--- config.mk ---
export PLATFORM = ihp-sg13g2
export DESIGN_NAME = clk_div_sched
export DESIGN_NICKNAME = d
export VERILOG_FILES = /design/src/rtl/clk_div_pkg.sv /design/src/rtl/clk_div_core.sv /design/src/rtl/clk_div_sched.sv
export SDC_FILE = /design/constraint.sdc
export NUM_CORES = 1
export LEC_CHECK = 0
export BUFFER_PORTS_ARGS = -buffer_cell sg13g2_buf_2
export CORE_ASPECT_RATIO = 0.75
export CORE_MARGIN = 22
export CORE_UTILIZATION = 47
export DETAILED_ROUTE_END_ITERATION = 6
export PLACE_DENSITY = 0.67
export SYNTH_ARGS = -nofsm -noshare
export SYNTH_HDL_FRONTEND = slang
export SYNTH_SLANG_ARGS = --single-unit
export TNS_END_PERCENT = 20
--- constraint.sdc ---
create_clock -name clk -period 2.14 [get_ports clk]
set_input_delay 0.321 -clock clk [delete_from_list [all_inputs] [get_ports clk]]
set_output_delay 0.321 -clock clk [all_outputs]
set_load 0.01 [all_outputs]
--- src/rtl/clk_div_pkg.sv ---
// Shared types and helpers for the runtime-programmable clock divider.
//   state_t : controller state (stopped, running, draining the last period)
//   MIN_DIV : smallest legal divisor
//   hi_of() : number of high cycles in a period of length n
package clk_div_pkg;

  typedef enum logic [1:0] {
    StStop,
    StRun,
    StDrain
  } state_t;

  localparam int unsigned MIN_DIV = 2;

  // Odd divisors spend the extra cycle in the high phase.
  function automatic int unsigned hi_of(input int unsigned n);
    return n - (n >> 1);
  endfunction

endpackage

--- src/rtl/clk_div_core.sv ---
// Counter and waveform generator for the clock divider.
// Ports:
//   clk, rst  : clock, asynchronous active-high reset
//   run       : counting is active in the next cycle
//   load      : replace the active divisor with div on this edge
//   div       : divisor to load
//   boundary  : current cycle is the last of a period (cnt == N-1 while active)
//   clk_out   : registered divided waveform
//   tick      : registered one-cycle strobe on the first cycle of each period
module clk_div_core
  import clk_div_pkg::*;
#(
  parameter int unsigned DIV_W       = 8,
  parameter int unsigned DEFAULT_DIV = 6
) (
  input  logic             clk,
  input  logic             rst,
  input  logic             run,
  input  logic             load,
  input  logic [DIV_W-1:0] div,
  output logic             boundary,
  output logic             clk_out,
  output logic             tick
);

  logic             active_q;
  logic [DIV_W-1:0] cnt_q, cnt_d;
  logic [DIV_W-1:0] div_q, div_d;
  logic [DIV_W-1:0] hi_d;
  logic             clk_out_d, tick_d;

  assign boundary = active_q && (cnt_q == div_q - DIV_W'(1));

  // Outputs are computed from next-cycle count and divisor so they can be registered.
  always_comb begin
    div_d = load ? div : div_q;
    hi_d  = DIV_W'(hi_of(32'(div_d)));
    cnt_d = '0;
    // Leaving STOP or crossing a boundary both start a fresh period at 0.
    if (run && active_q && !boundary) begin
      cnt_d = cnt_q + DIV_W'(1);
    end
    clk_out_d = run && (cnt_d < hi_d);
    tick_d    = run && (cnt_d == '0);
  end

  always_ff @(posedge clk or posedge rst) begin
    if (rst) begin
      active_q <= 1'b0;
      cnt_q    <= '0;
      div_q    <= DIV_W'(DEFAULT_DIV);
      clk_out  <= 1'b0;
      tick     <= 1'b0;
    end else begin
      active_q <= run;
      cnt_q    <= cnt_d;
      div_q    <= div_d;
      clk_out  <= clk_out_d;
      tick     <= tick_d;
    end
  end

endmodule

--- src/rtl/clk_div_sched.sv ---
// Runtime-programmable clock-divider controller. Sequences start, stop and divisor
// changes so that every output period is complete (only reset may truncate one).
// Ports:
//   clk, rst   : clock, asynchronous active-high reset
//   en         : run request (level)
//   cfg_valid  : new divisor offered;  cfg_div : offered divisor
//   cfg_ready  : a divisor can be accepted (no divisor pending)
//   cfg_err    : one-cycle pulse after an illegal divisor (< 2) was offered
//   clk_out    : divided waveform;  tick : first cycle of each period
//   busy       : controller is not stopped
module clk_div_sched
  import clk_div_pkg::*;
#(
  parameter int unsigned DIV_W       = 8,
  parameter int unsigned DEFAULT_DIV = 6
) (
  input  logic             clk,
  input  logic             rst,
  input  logic             en,
  input  logic             cfg_valid,
  input  logic [DIV_W-1:0] cfg_div,
  output logic             cfg_ready,
  output logic             cfg_err,
  output logic             clk_out,
  output logic             tick,
  output logic             busy
);

  state_t           state_q, state_d;
  logic             pend_v_q, pend_v_d;
  logic [DIV_W-1:0] div_pend_q, div_pend_d;
  logic             cfg_err_d;
  logic             busy_q;
  logic             boundary;
  logic             load;
  logic             xfer;
  logic             legal;

  assign xfer  = cfg_valid && !pend_v_q;
  assign legal = (cfg_div >= DIV_W'(MIN_DIV));
  // A divisor accepted during a boundary cycle is not yet pending, so it waits a period.
  assign load  = pend_v_q && ((state_q == StStop) || boundary);

  always_comb begin
    state_d = state_q;
    unique case (state_q)
      StStop:  state_d = en ? StRun : StStop;
      // At a boundary a dropped request stops cleanly; mid-period it drains instead.
      StRun,
      StDrain: begin
        if (en)            state_d = StRun;
        else if (boundary) state_d = StStop;
        else               state_d = StDrain;
      end
      default: state_d = StStop;
    endcase
  end

  always_comb begin
    pend_v_d   = pend_v_q;
    div_pend_d = div_pend_q;
    if (load) begin
      pend_v_d = 1'b0;
    end else if (xfer && legal) begin
      pend_v_d   = 1'b1;
      div_pend_d = cfg_div;
    end
    cfg_err_d = xfer && !legal;
  end

  always_ff @(posedge clk or posedge rst) begin
    if (rst) begin
      state_q    <= StStop;
      pend_v_q   <= 1'b0;
      div_pend_q <= '0;
      cfg_err    <= 1'b0;
      busy_q     <= 1'b0;
    end else begin
      state_q    <= state_d;
      pend_v_q   <= pend_v_d;
      div_pend_q <= div_pend_d;
      cfg_err    <= cfg_err_d;
      busy_q     <= (state_d != StStop);
    end
  end

  assign cfg_ready = !pend_v_q;
  assign busy      = busy_q;

  clk_div_core #(
    .DIV_W      (DIV_W),
    .DEFAULT_DIV(DEFAULT_DIV)
  ) u_core (
    .clk     (clk),
    .rst     (rst),
    .run     (state_d != StStop),
    .load    (load),
    .div     (div_pend_q),
    .boundary(boundary),
    .clk_out (clk_out),
    .tick    (tick)
  );

endmodule

### Yosys cells after proc, flatten, opt, wreduce, memory -nomap -nowiden

Cells that the tools add are included.

* register bits: 31
* input bits: 12
* logic and storage cells: 45

* magnitude comparators: 2
* reductions and logical operators: 19
* $add $sub $neg: 3
* muxes and demuxes: 8
* bitwise logic cells: 1
* eq/ne operators: 3

Operator list (count)
* $mux 8: 2
* $logic_and 1x1->1: 9
* $add 8x1->8 const B: 1
* $eq 8x8->1: 1
* $ge 8x2->1 const B: 1
* $logic_not 8->1: 1
* $lt 8x8->1: 1
* $sub 8x1->8 const B: 1
* $sub 8x7->8: 1
* $mux 2: 2
* $pmux 2 s2: 1
* $reduce_bool 2->1: 2
* $logic_not 1->1: 3
* $mux 1: 3
* $eq 2x1->1 const B: 1
* $eq 2x2->1 const B: 1
* $logic_not 2->1: 1
* $reduce_and 2->1: 1
* $reduce_or 2->1: 1
* $logic_or 1x1->1: 1
* $not 1->1: 1

### Longest topological paths before layout

Gate-level depths: netlist of run 1.

* word-level depth: 12
* mapped depth: 11
* gate-level depth less buffers: 10

### Hierarchy

Synthesis of run 1 repeated with hierarchy kept, for this count alone.

* cells, all modules: 236
* area total of the unflattened synthesis: 3666.8 µm²

By module, submodules not included
* clk_div_core: area each 2687.0 µm², seq. area each 930.8 µm², instances 1, cells each 190
* clk_div_sched: area each 979.7 µm², seq. area each 636.9 µm², instances 1, cells each 46

### Worst setup path before layout of run 1

OpenSTA, ideal clock, no wires.

* kind: flip-flop to flip-flop
* from: register u_core.div_q[2]
* to: register u_core.clk_out
* library setup time: 0.138 ns
* period minus slack after synthesis: 1.850 ns
* slack: 0.290 ns
* buffers on the path: 2
* arrival: 1.711 ns
* stages on the path, launching flop included: 12
* path through: dfrbpq_1 nand3b_1 buf_4 nor3_2 mux2_1 nor4_2 buf_2 mux2_1 or2_1 a221oi_1 a22oi_1 a221oi_1

* word-level cells in the longest chain between the ends: 12
* elaborated cells on any way between the ends: 17
* those cells by class: add/sub (2); order compare (1); eq/ne (1); mux (5); reduce/logical (8)

Ends and longest elaborated chain
* start: declaration: RTL line clk_div_core.sv:28 `logic [DIV_W-1:0] div_q, div_d;`
* start signal: assignment: RTL line clk_div_core.sv:51 `div_q <= DIV_W'(DEFAULT_DIV);`
* start signal: assignment: RTL line clk_div_core.sv:57 `div_q <= div_d;`
* parallel branches: the longest is 11 deep, another holds $sub 8x1->8
* $logic_and 1x1->1 *: RTL line clk_div_core.sv:43 `clk_out_d = run && (cnt_d < hi_d);`
* via u_core.clk_out_d: RTL line clk_div_core.sv:30 `logic clk_out_d, tick_d;`
* end signal: assignment: RTL line clk_div_core.sv:58 `clk_out <= clk_out_d;`
* end: declaration: RTL line clk_div_core.sv:22 `output logic clk_out,`

Mark *: on every way through the listed nets, which the timed path passes.
A chain may end at the register's enable or synchronous reset.

### Worst setup path after layout of run 1

* from: register u_core.div_q[1]
* to: register u_core.clk_out

The elaborated chain is that of the path after synthesis.

==> results.toml, run 1 <==
[clocking]
cts.root.buffer_cell = "buf_4"
clkTransAtPathRegs_ps = 40
htree_num_levels = 3
clk_latency_ps = 230
tritoncts = "built"
clock-sinks = 31
clock_path_buffers = 2
cts_buffers = 9

[floorplan]
core_um2 = 8460
dieArea_um2 = 18700
placementRows = 21
chipHeight_um = 124
die_w_um = 151
num_tap_cells = 0
start_util = 0.476
ioPinCount = 17

[layout]
nFillCells = 506
final_cell_mix = "dfrbpq_1 (31), nand2_1 (25), inv_1 (22)"
diodes = 0
final_common_cell = "dfrbpq_1"
drive_gt1_frac = 0.132
final_area_um2 = 4340
final_nets = 315
area_growth_syn_to_layout_pct = 7.93

[synth]
ys_ff_latch = 31
syn_area_per_cell_um2 = 15.4
ys_warn_count = 1
netlist_instances = 262
synthesis.area_um2 = 4020
seq_area_frac_synth = 0.377
ys.flop_type = "dfrbpq_1"
syn_nets = 274
synth.distinct_cells = 35

[routing]
ant_nets = 0
first_pass_iters = 4
route.detailed.drc = 0
vias = 2007
wirelength_um = 7530
viasPerCell = 6.65
drtIter0Drc = 106
wire_per_inst_um = 24.9

[global_routing]
metal3_usage = 0.109
track_usage = 0.0587
grt_overflow = 0
grt_pass1_vias = 2095
antenna_found_initial = 0
metal2_usage = 0.127
grt_start_max_net_pins = 9
busiest_layer = "Metal2"
grt_pass1_wl_um = 12200
grt_use_metal4 = 0

[placement]
gp_congestion = 0.491
io_buffers = 16
placed_area_um2 = 4160
dpl.hpwl_um = 5730

[flow_run]
max_cap_violations = 0

[critical_path]
critPathMaxFanout = 8
startpoint = "u_core.div_q[1]"
r2r-start = "u_core.div_q[1]"
startpoint_type = "flip-flop"
cp.arrival_ps = 2020
reg2reg_depth = 11
cp.required_ps = 2230
crit_type = "flip-flop to flip-flop"
critPathCaptureType = "flip-flop"

[sta]
final-hold-violation-count = 0
drv_fanout = 0
finalSetupViolCount = 0
final_max_slew_viol_count = 0
fin_crit_ps = 1930
tightest_slew_ps = 347
setup_tns_ps = 0
finalCritPeriodShare = 0.903
rsz0062_at_grt = "no"
worst_slew_margin_rel = 0.862
clock-skew-final_ps = 11.5
timing.fmax_mhz = 517

[power]
p_per_area_nw_per_um2 = 567
peakVddDrop_mv = 6.56
leakage_nw = 272

[min_path]
hp-start = "cfg_div[7]"
min_path_cells = 3
min_path_type = "primary input to flip-flop"

[run_status]
outcome = "finished clean"
## repair_timing
item,CTS,global route
hold buffers,0,0
setup buffers,0,5
setup endpoints to repair,0,1
resized for setup,0,4
## logic make-up (layout without fill, tap and decap cells)
family          Yosys count  count (layout)  synth area share
simple gates            111             111             0.259
compound gates           48              48             0.132
flops                    31              31             0.377
buf+inv                  31              71            0.0649
xor+xnor                 21              21            0.0757
mux                      20              20            0.0911
## routing by layer
metal	wire length [um]	vias to the layer above
Metal1	-	1027
Metal2	3440	900
Metal3	3720	76
Metal4	349	4
Metal5	13	-
## worst max-delay path, cell delays in order, from the launching register on
cell	delay (ps)
dfrbpq_1	230
nand3b_1	110
buf_2	140
nor3_2	90
mux2_1	200
nor4_2	150
buf_2	170
mux2_1	190
a221oi_1	160
nand4_1	150
and4_1	130
a221oi_1	80
## final cells by class
| type | count | area, um2 | share of cell area |
|---|---|---|---|
| clock buffers | 9 | 131 | 0.0301 |
| clock inverters | 1 | 5.44 | 0.00125 |
| flip-flops and latches | 31 | 1520 | 0.350 |
| inverters | 22 | 122 | 0.0280 |
| multi-input cells | 200 | 2250 | 0.517 |
| repair buffers | 39 | 321 | 0.0739 |
## worst paths after layout
| check | endpoint | slack [ps] |
|---|---|---|
| setup / recovery | u_core.clk_out | 210 |
| hold / removal | div_pend_q[7] | 260 |
| setup reg to reg | u_core.clk_out | 210 |
| hold reg to reg | div_pend_q[7] | 330 |
| max in group asynchronous | u_core.active_q | 1160 |
| min in group asynchronous | div_pend_q[6] | 440 |
## power breakdown
| part | switching, mW | internal, mW |
|---|---|---|
| combinational | 0.499 | 0.461 |
| sequential | 0.163 | 1.04 |
| clock | 0.144 | 0.155 |
## through the flow
stage                     hold WS [ps]  power, mW  utilization  instances  setup WS, ps
after floorplan                    289       1.94            -        262           290
after global placement             319       2.14        0.492        287          83.6
after detailed placement           324       2.14        0.492        287          74.5
after CTS                          242       2.44        0.508        297          53.8
after global routing               235       2.62        0.514        302          18.9
final                              260       2.46        0.514        302           208
## synthesized netlist by cell type, types with 3 or more instances
master / number / share of area
mux2_1: 18 / 0.081
o21ai_1: 19 / 0.043
nand4_1: 4 / 0.011
nor4_1: 6 / 0.016
a221oi_1: 12 / 0.043
buf_2: 3 / 0.0068
and4_1: 4 / 0.014
a21oi_2: 3 / 0.011
nand3_1: 5 / 0.011
nor3_1: 8 / 0.018
inv_1: 21 / 0.028
xor2_1: 6 / 0.022
nor2_1: 17 / 0.031
a21oi_1: 8 / 0.018
nand2b_1: 10 / 0.023
nand2_1: 25 / 0.045
and2_1: 10 / 0.023
or4_1: 3 / 0.011
nor2b_1: 8 / 0.018
dfrbpq_1: 31 / 0.38
a22oi_1: 4 / 0.011
nand3b_1: 4 / 0.013
xnor2_1: 15 / 0.054
## flip-flops by register name, indices dropped and copies added, names as in the netlist
name and cells:
state_q 2, u_core.clk_out 1, u_core.div_q 8, u_core.active_q 1
cfg_err 1, div_pend_q 8, pend_v_q 1, u_core.tick 1
u_core.cnt_q 8
(Power assumes the default switching activity.)
==> run 2: changes to the inputs <==
--- a/config.mk
+++ b/config.mk
@@ -5,12 +5,13 @@
 export SDC_FILE = /design/constraint.sdc
 export NUM_CORES = 1
 export LEC_CHECK = 0
-export BUFFER_PORTS_ARGS = -buffer_cell sg13g2_buf_2
+export BUFFER_PORTS_ARGS = -buffer_cell sg13g2_buf_1
 export CORE_ASPECT_RATIO = 0.75
 export CORE_MARGIN = 22
 export CORE_UTILIZATION = 47
 export DETAILED_ROUTE_END_ITERATION = 6
 export PLACE_DENSITY = 0.67
+export SLEW_MARGIN = 20
 export SYNTH_ARGS = -nofsm -noshare
 export SYNTH_HDL_FRONTEND = slang
 export SYNTH_SLANG_ARGS = --single-unit
==> results.toml, run 2 (synthesis gave the netlist of run 1 again) <==
[global_routing]
grt_overflow = 0
grt_pass1_vias = 2035
track_usage = 0.0595
grt_start_max_net_pins = 9
grt_pass1_wl_um = 12300
antenna_found_initial = 0

[routing]
vias = 1978
wirelength_um = 7630
viasPerCell = 6.53
ant_nets = 0
first_pass_iters = 4
drtIter0Drc = 129
route.detailed.drc = 0
wire_per_inst_um = 25.2

[clocking]
clk_latency_ps = 230
cts_hold_buf = 0
clock-sinks = 31
cts_buffers = 9
tritoncts = "built"
clock_path_buffers = 2
htree_num_levels = 3
cts.root.buffer_cell = "buf_4"
clkTransAtPathRegs_ps = 40

[sta]
final_max_slew_viol_count = 0
fin_crit_ps = 2000
worst_slew_margin_rel = 0.852
drv_fanout = 0
final-hold-violation-count = 0
finalCritPeriodShare = 0.934
timing.fmax_mhz = 500
clock-skew-final_ps = 4.08
setup_tns_ps = 0
finalSetupViolCount = 0
worst_hold_slack_ps = 269
tightest_slew_ps = 370
rsz0062_at_grt = "no"

[floorplan]
dieArea_um2 = 18700
core_um2 = 8460
ioPinCount = 17
placementRows = 21
chipHeight_um = 124
num_tap_cells = 0
die_w_um = 151
start_util = 0.476

[layout]
drive_gt1_frac = 0.0759
diodes = 0
area_growth_syn_to_layout_pct = 7.48
final_nets = 316
reg_top3 = "div_pend_q: 8 flops, u_core.cnt_q: 8 flops, u_core.div_q: 8 flops"
final_common_cell = "buf_1"
final_cell_mix = "buf_1 (36), dfrbpq_1 (31), nand2_1 (25)"

[min_path]
min_path_type = "primary input to flip-flop"

[critical_path]
critPathMaxFanout = 8
startpoint_type = "flip-flop"
cp.required_ps = 2230
critPathCaptureType = "flip-flop"
cp.arrival_ps = 2090
crit_type = "flip-flop to flip-flop"

[flow_run]
max_cap_violations = 0

[power]
p_per_area_nw_per_um2 = 566
peakVddDrop_mv = 3.54
leakage_nw = 270

[placement]
dpl.hpwl_um = 6110
gp_congestion = 0.488
io_buffers = 16

[run_status]
outcome = "finished clean"
run 2: changes by cell type in the layout (fill, tap and decap cells not counted):
cell	change
buf_2	-18
buf_1	+18
buf_4	+1
run 2: final cells by class:
type | count | area, um2
Clock buffer | 9 | 131
Clock inverter | 1 | 5.44
Fill cell | 531 | 4130
Inverter | 22 | 122
Multi-Input combinational cell | 200 | 2250
Sequential cell | 31 | 1520
Timing Repair Buffer | 40 | 303
run 2: what timing repair did:
item                                    4_1_cts  5_1_grt
endpoints found under the setup margin        0        1
resized for setup                             0        3
setup buffers                                 0        2
run 2: path summary, 6_finish.rpt:
check | startpoint | to | slack, ps | cells after the start
min in group asynchronous | rst | u_core.clk_out | 480 | 2
hold / removal | cfg_div[7] | div_pend_q[7] | 270 | 3
max in group asynchronous | rst | u_core.div_q[0] | 1220 | 4
hold reg to reg | u_core.div_q[1] | u_core.div_q[1] | 340 | 2
setup / recovery | u_core.div_q[1] | u_core.clk_out | 140 | 12
setup reg to reg | u_core.div_q[1] | u_core.clk_out | 140 | 12
run 2: layer usage:
metal	vias to the layer above	share of wire	wire [um]	global-route usage
Metal5	-	0	0	0
Metal1	1029	-	-	-
Metal4	0	0.045	346	0.000244
Metal2	898	0.45	3470	0.136
Metal3	51	0.50	3820	0.105
run 2: power by group:
group / internal [mW] / switching, mW
logic: 0.453 / 0.499
registers: 1.04 / 0.167
clock network: 0.155 / 0.135
run 2: through the flow:
step           power [mW]  worst slack [ps]  instances   util  instance area (um2)
2_1_floorplan        1.94               290        262      -                 4020
3_3_place_gp         2.14              84.7        291  0.492                 4160
3_5_place_dp         2.14              27.1        291  0.492                 4160
4_1_cts              2.44              13.3        301  0.508                 4300
5_1_grt              2.60              10.1        303  0.511                 4330
6_report             2.45               142        303  0.511                 4330
run 2: worst max-delay path: stages, from the launching register on:
cell      delay (ps)
dfrbpq_1         230
nand3b_1         110
buf_4            100
buf_1             80
nor2_1            90
xnor2_1          120
nor4_2           220
buf_2            190
mux2_1           200
a221oi_1         180
nand4_1          150
and4_1           130
a221oi_1          70
==> run 3: changes to the inputs <==
--- a/config.mk
+++ b/config.mk
@@ -6,11 +6,13 @@
 export NUM_CORES = 1
 export LEC_CHECK = 0
 export BUFFER_PORTS_ARGS = -buffer_cell sg13g2_buf_1
+export CELL_PAD_IN_SITES_DETAIL_PLACEMENT = 0
+export CELL_PAD_IN_SITES_GLOBAL_PLACEMENT = 1
 export CORE_ASPECT_RATIO = 0.75
 export CORE_MARGIN = 22
 export CORE_UTILIZATION = 47
 export DETAILED_ROUTE_END_ITERATION = 6
-export PLACE_DENSITY = 0.67
+export PLACE_DENSITY = 0.81
 export SLEW_MARGIN = 20
 export SYNTH_ARGS = -nofsm -noshare
 export SYNTH_HDL_FRONTEND = slang
==> constraint.sdc (replaced) <==
create_clock -name clk -period 2 [get_ports clk]
set_input_delay 0.3 -clock clk [delete_from_list [all_inputs] [get_ports clk]]
set_output_delay 0.3 -clock clk [all_outputs]
set_load 0.01 [all_outputs]
==> results.toml, run 3 (synthesis gave the netlist of run 1 again) <==
[run_status]
outcome = "finished clean"

[critical_path]
worst-path-buf-inv = 2
reg2reg_setup_slack_ps = 80
cp.required_ps = 2100
cp.arrival_ps = 2020
critical_path.top_delay_family = "simple AND/OR/NAND/NOR gates"
critPathMaxStageDelay_ps = 220
critPathMaxFanout = 6
timing.rr.end = "u_core.clk_out"
crit_chain = "nand3b_1 > buf_4 > nor4_2 > or4_1 > a21oi_2 > a21oi_2 > buf_1 > mux2_2 > a221oi_1 > and4_1 > a221oi_1"
startpoint_type = "flip-flop"
r2r-start = "u_core.div_q[0]"
critPathCaptureType = "flip-flop"
cp_slowest_cell = "nor4_2"
crit_type = "flip-flop to flip-flop"
reg2reg_depth = 11

[clocking]
clock-sinks = 31
cts.root.buffer_cell = "buf_4"
clkTransAtPathRegs_ps = 40
tritoncts = "built"
cts_hold_buf = 0
clock_path_buffers = 2
clk_latency_ps = 230
htree_num_levels = 3
cts_buffers = 9

[routing]
first_pass_iters = 4
wire_per_inst_um = 25.5
route.detailed.drc = 0
viasPerCell = 6.50
ant_nets = 0
drtIter0Drc = 101
wirelength_um = 7930
vias = 2022

[sta]
setup_tns_ps = 0
drv_fanout = 0
finalSetupViolCount = 0
worst_hold_slack_ps = 252
timing.fmax_mhz = 521
final_max_slew_viol_count = 0
tightest_slew_ps = 364
final-hold-violation-count = 0
clock-skew-final_ps = 10.8
finalCritPeriodShare = 0.961
worst_slew_margin_rel = 0.855
fin_crit_ps = 1920

[placement]
placed_area_um2 = 4190
dpl.hpwl_um = 6150
gp_congestion = 0.491
io_buffers = 16

[global_routing]
grt_use_metal4 = 0.000244
metal3_usage = 0.107
grt_pass1_vias = 1973
metal2_usage = 0.126
busiest_layer = "Metal2"
antenna_found_initial = 0
grt_pass1_wl_um = 11900
grt_overflow = 0
track_usage = 0.0579
grt_start_max_net_pins = 9

[layout]
final_common_cell = "buf_1"
reg_top3 = "div_pend_q: 8 flops, u_core.cnt_q: 8 flops, u_core.div_q: 8 flops"
final_cell_mix = "buf_1 (40), dfrbpq_1 (31), nand2_1 (25)"
drive_gt1_frac = 0.103
diodes = 0
area_growth_syn_to_layout_pct = 10.5
final_area_um2 = 4450
final_nets = 324

[min_path]
min_to = "div_pend_q[7]"
hp-start = "cfg_div[7]"
min_path_cells = 3
min_path_type = "primary input to flip-flop"

[floorplan]
ioPinCount = 17
num_tap_cells = 0
core_um2 = 8460
chipHeight_um = 124
placementRows = 21
dieArea_um2 = 18700
die_w_um = 151
start_util = 0.476

[power]
totalPowerFinal_mw = 2.70
peakVddDrop_mv = 5.86
p_per_area_nw_per_um2 = 607
leakage_nw = 268

[flow_run]
max_cap_violations = 0
## run 3: changes by cell type in the layout (fill, tap and decap cells not counted), sizes merged
cell,before,now
buf,49,57
## run 3: per-layer routing
metal   wire length (um)  vias up  part of all wire
Metal1                 -     1047                 -
Metal2              3630      910              0.46
Metal3              3920       62              0.49
Metal4               354        3             0.045
Metal5                25        -            0.0032
## run 3: worst max path at each step
stage / from / end / slack [ps] / cells past startpoint
after floorplan: u_core.div_q[2] / u_core.clk_out / 150 / 11
after global placement: u_core.div_q[2] / u_core.clk_out / 3 / 11
after detailed placement: u_core.div_q[2] / u_core.clk_out / -20 / 11
after CTS: u_core.div_q[2] / u_core.clk_out / 30 / 11
after global routing: u_core.div_q[2] / u_core.clk_out / -40 / 11
final: u_core.div_q[0] / u_core.clk_out / 80 / 11
## run 3: area by class of cell
cell class	instances	area [um2]
fill	499	4010
multi-input combinational	200	2280
sequential	31	1520
timing repair buffer	48	385
clock buffer	9	131
inverter	22	122
clock inverter	1	5.44
## run 3: timing repair
| item | in CTS | in global routing |
|---|---|---|
| setup buffers | 0 | 7 |
| gates resized for setup | 1 | 12 |
| hold endpoints to repair | 0 | 0 |
| endpoints found under the setup margin | 1 | 1 |
| pin swaps | 1 | 13 |
## run 3: worst register-to-register path: cells and delay by family, from the launching register on
kind	cells	stage delay (ps)
DFF	1	170
AOI/OAI and AO/OA	4	440
muxes	1	180
and+or+nand+nor	4	750
buffers and inverters	2	250
## run 3: through the flow
step	setup slack (ps)	std cells	util
after floorplan	150	262	-
after global placement	2.57	294	0.495
after detailed placement	-18.3	294	0.495
after CTS	32.2	304	0.512
after global routing	-42.8	311	0.526
final	78.8	311	0.526
## run 3: power by group
part           internal [mW]  total, mW  switching [mW]
clock                  0.166      0.317           0.151
sequential              1.11       1.28           0.172
combinational          0.525       1.10           0.572
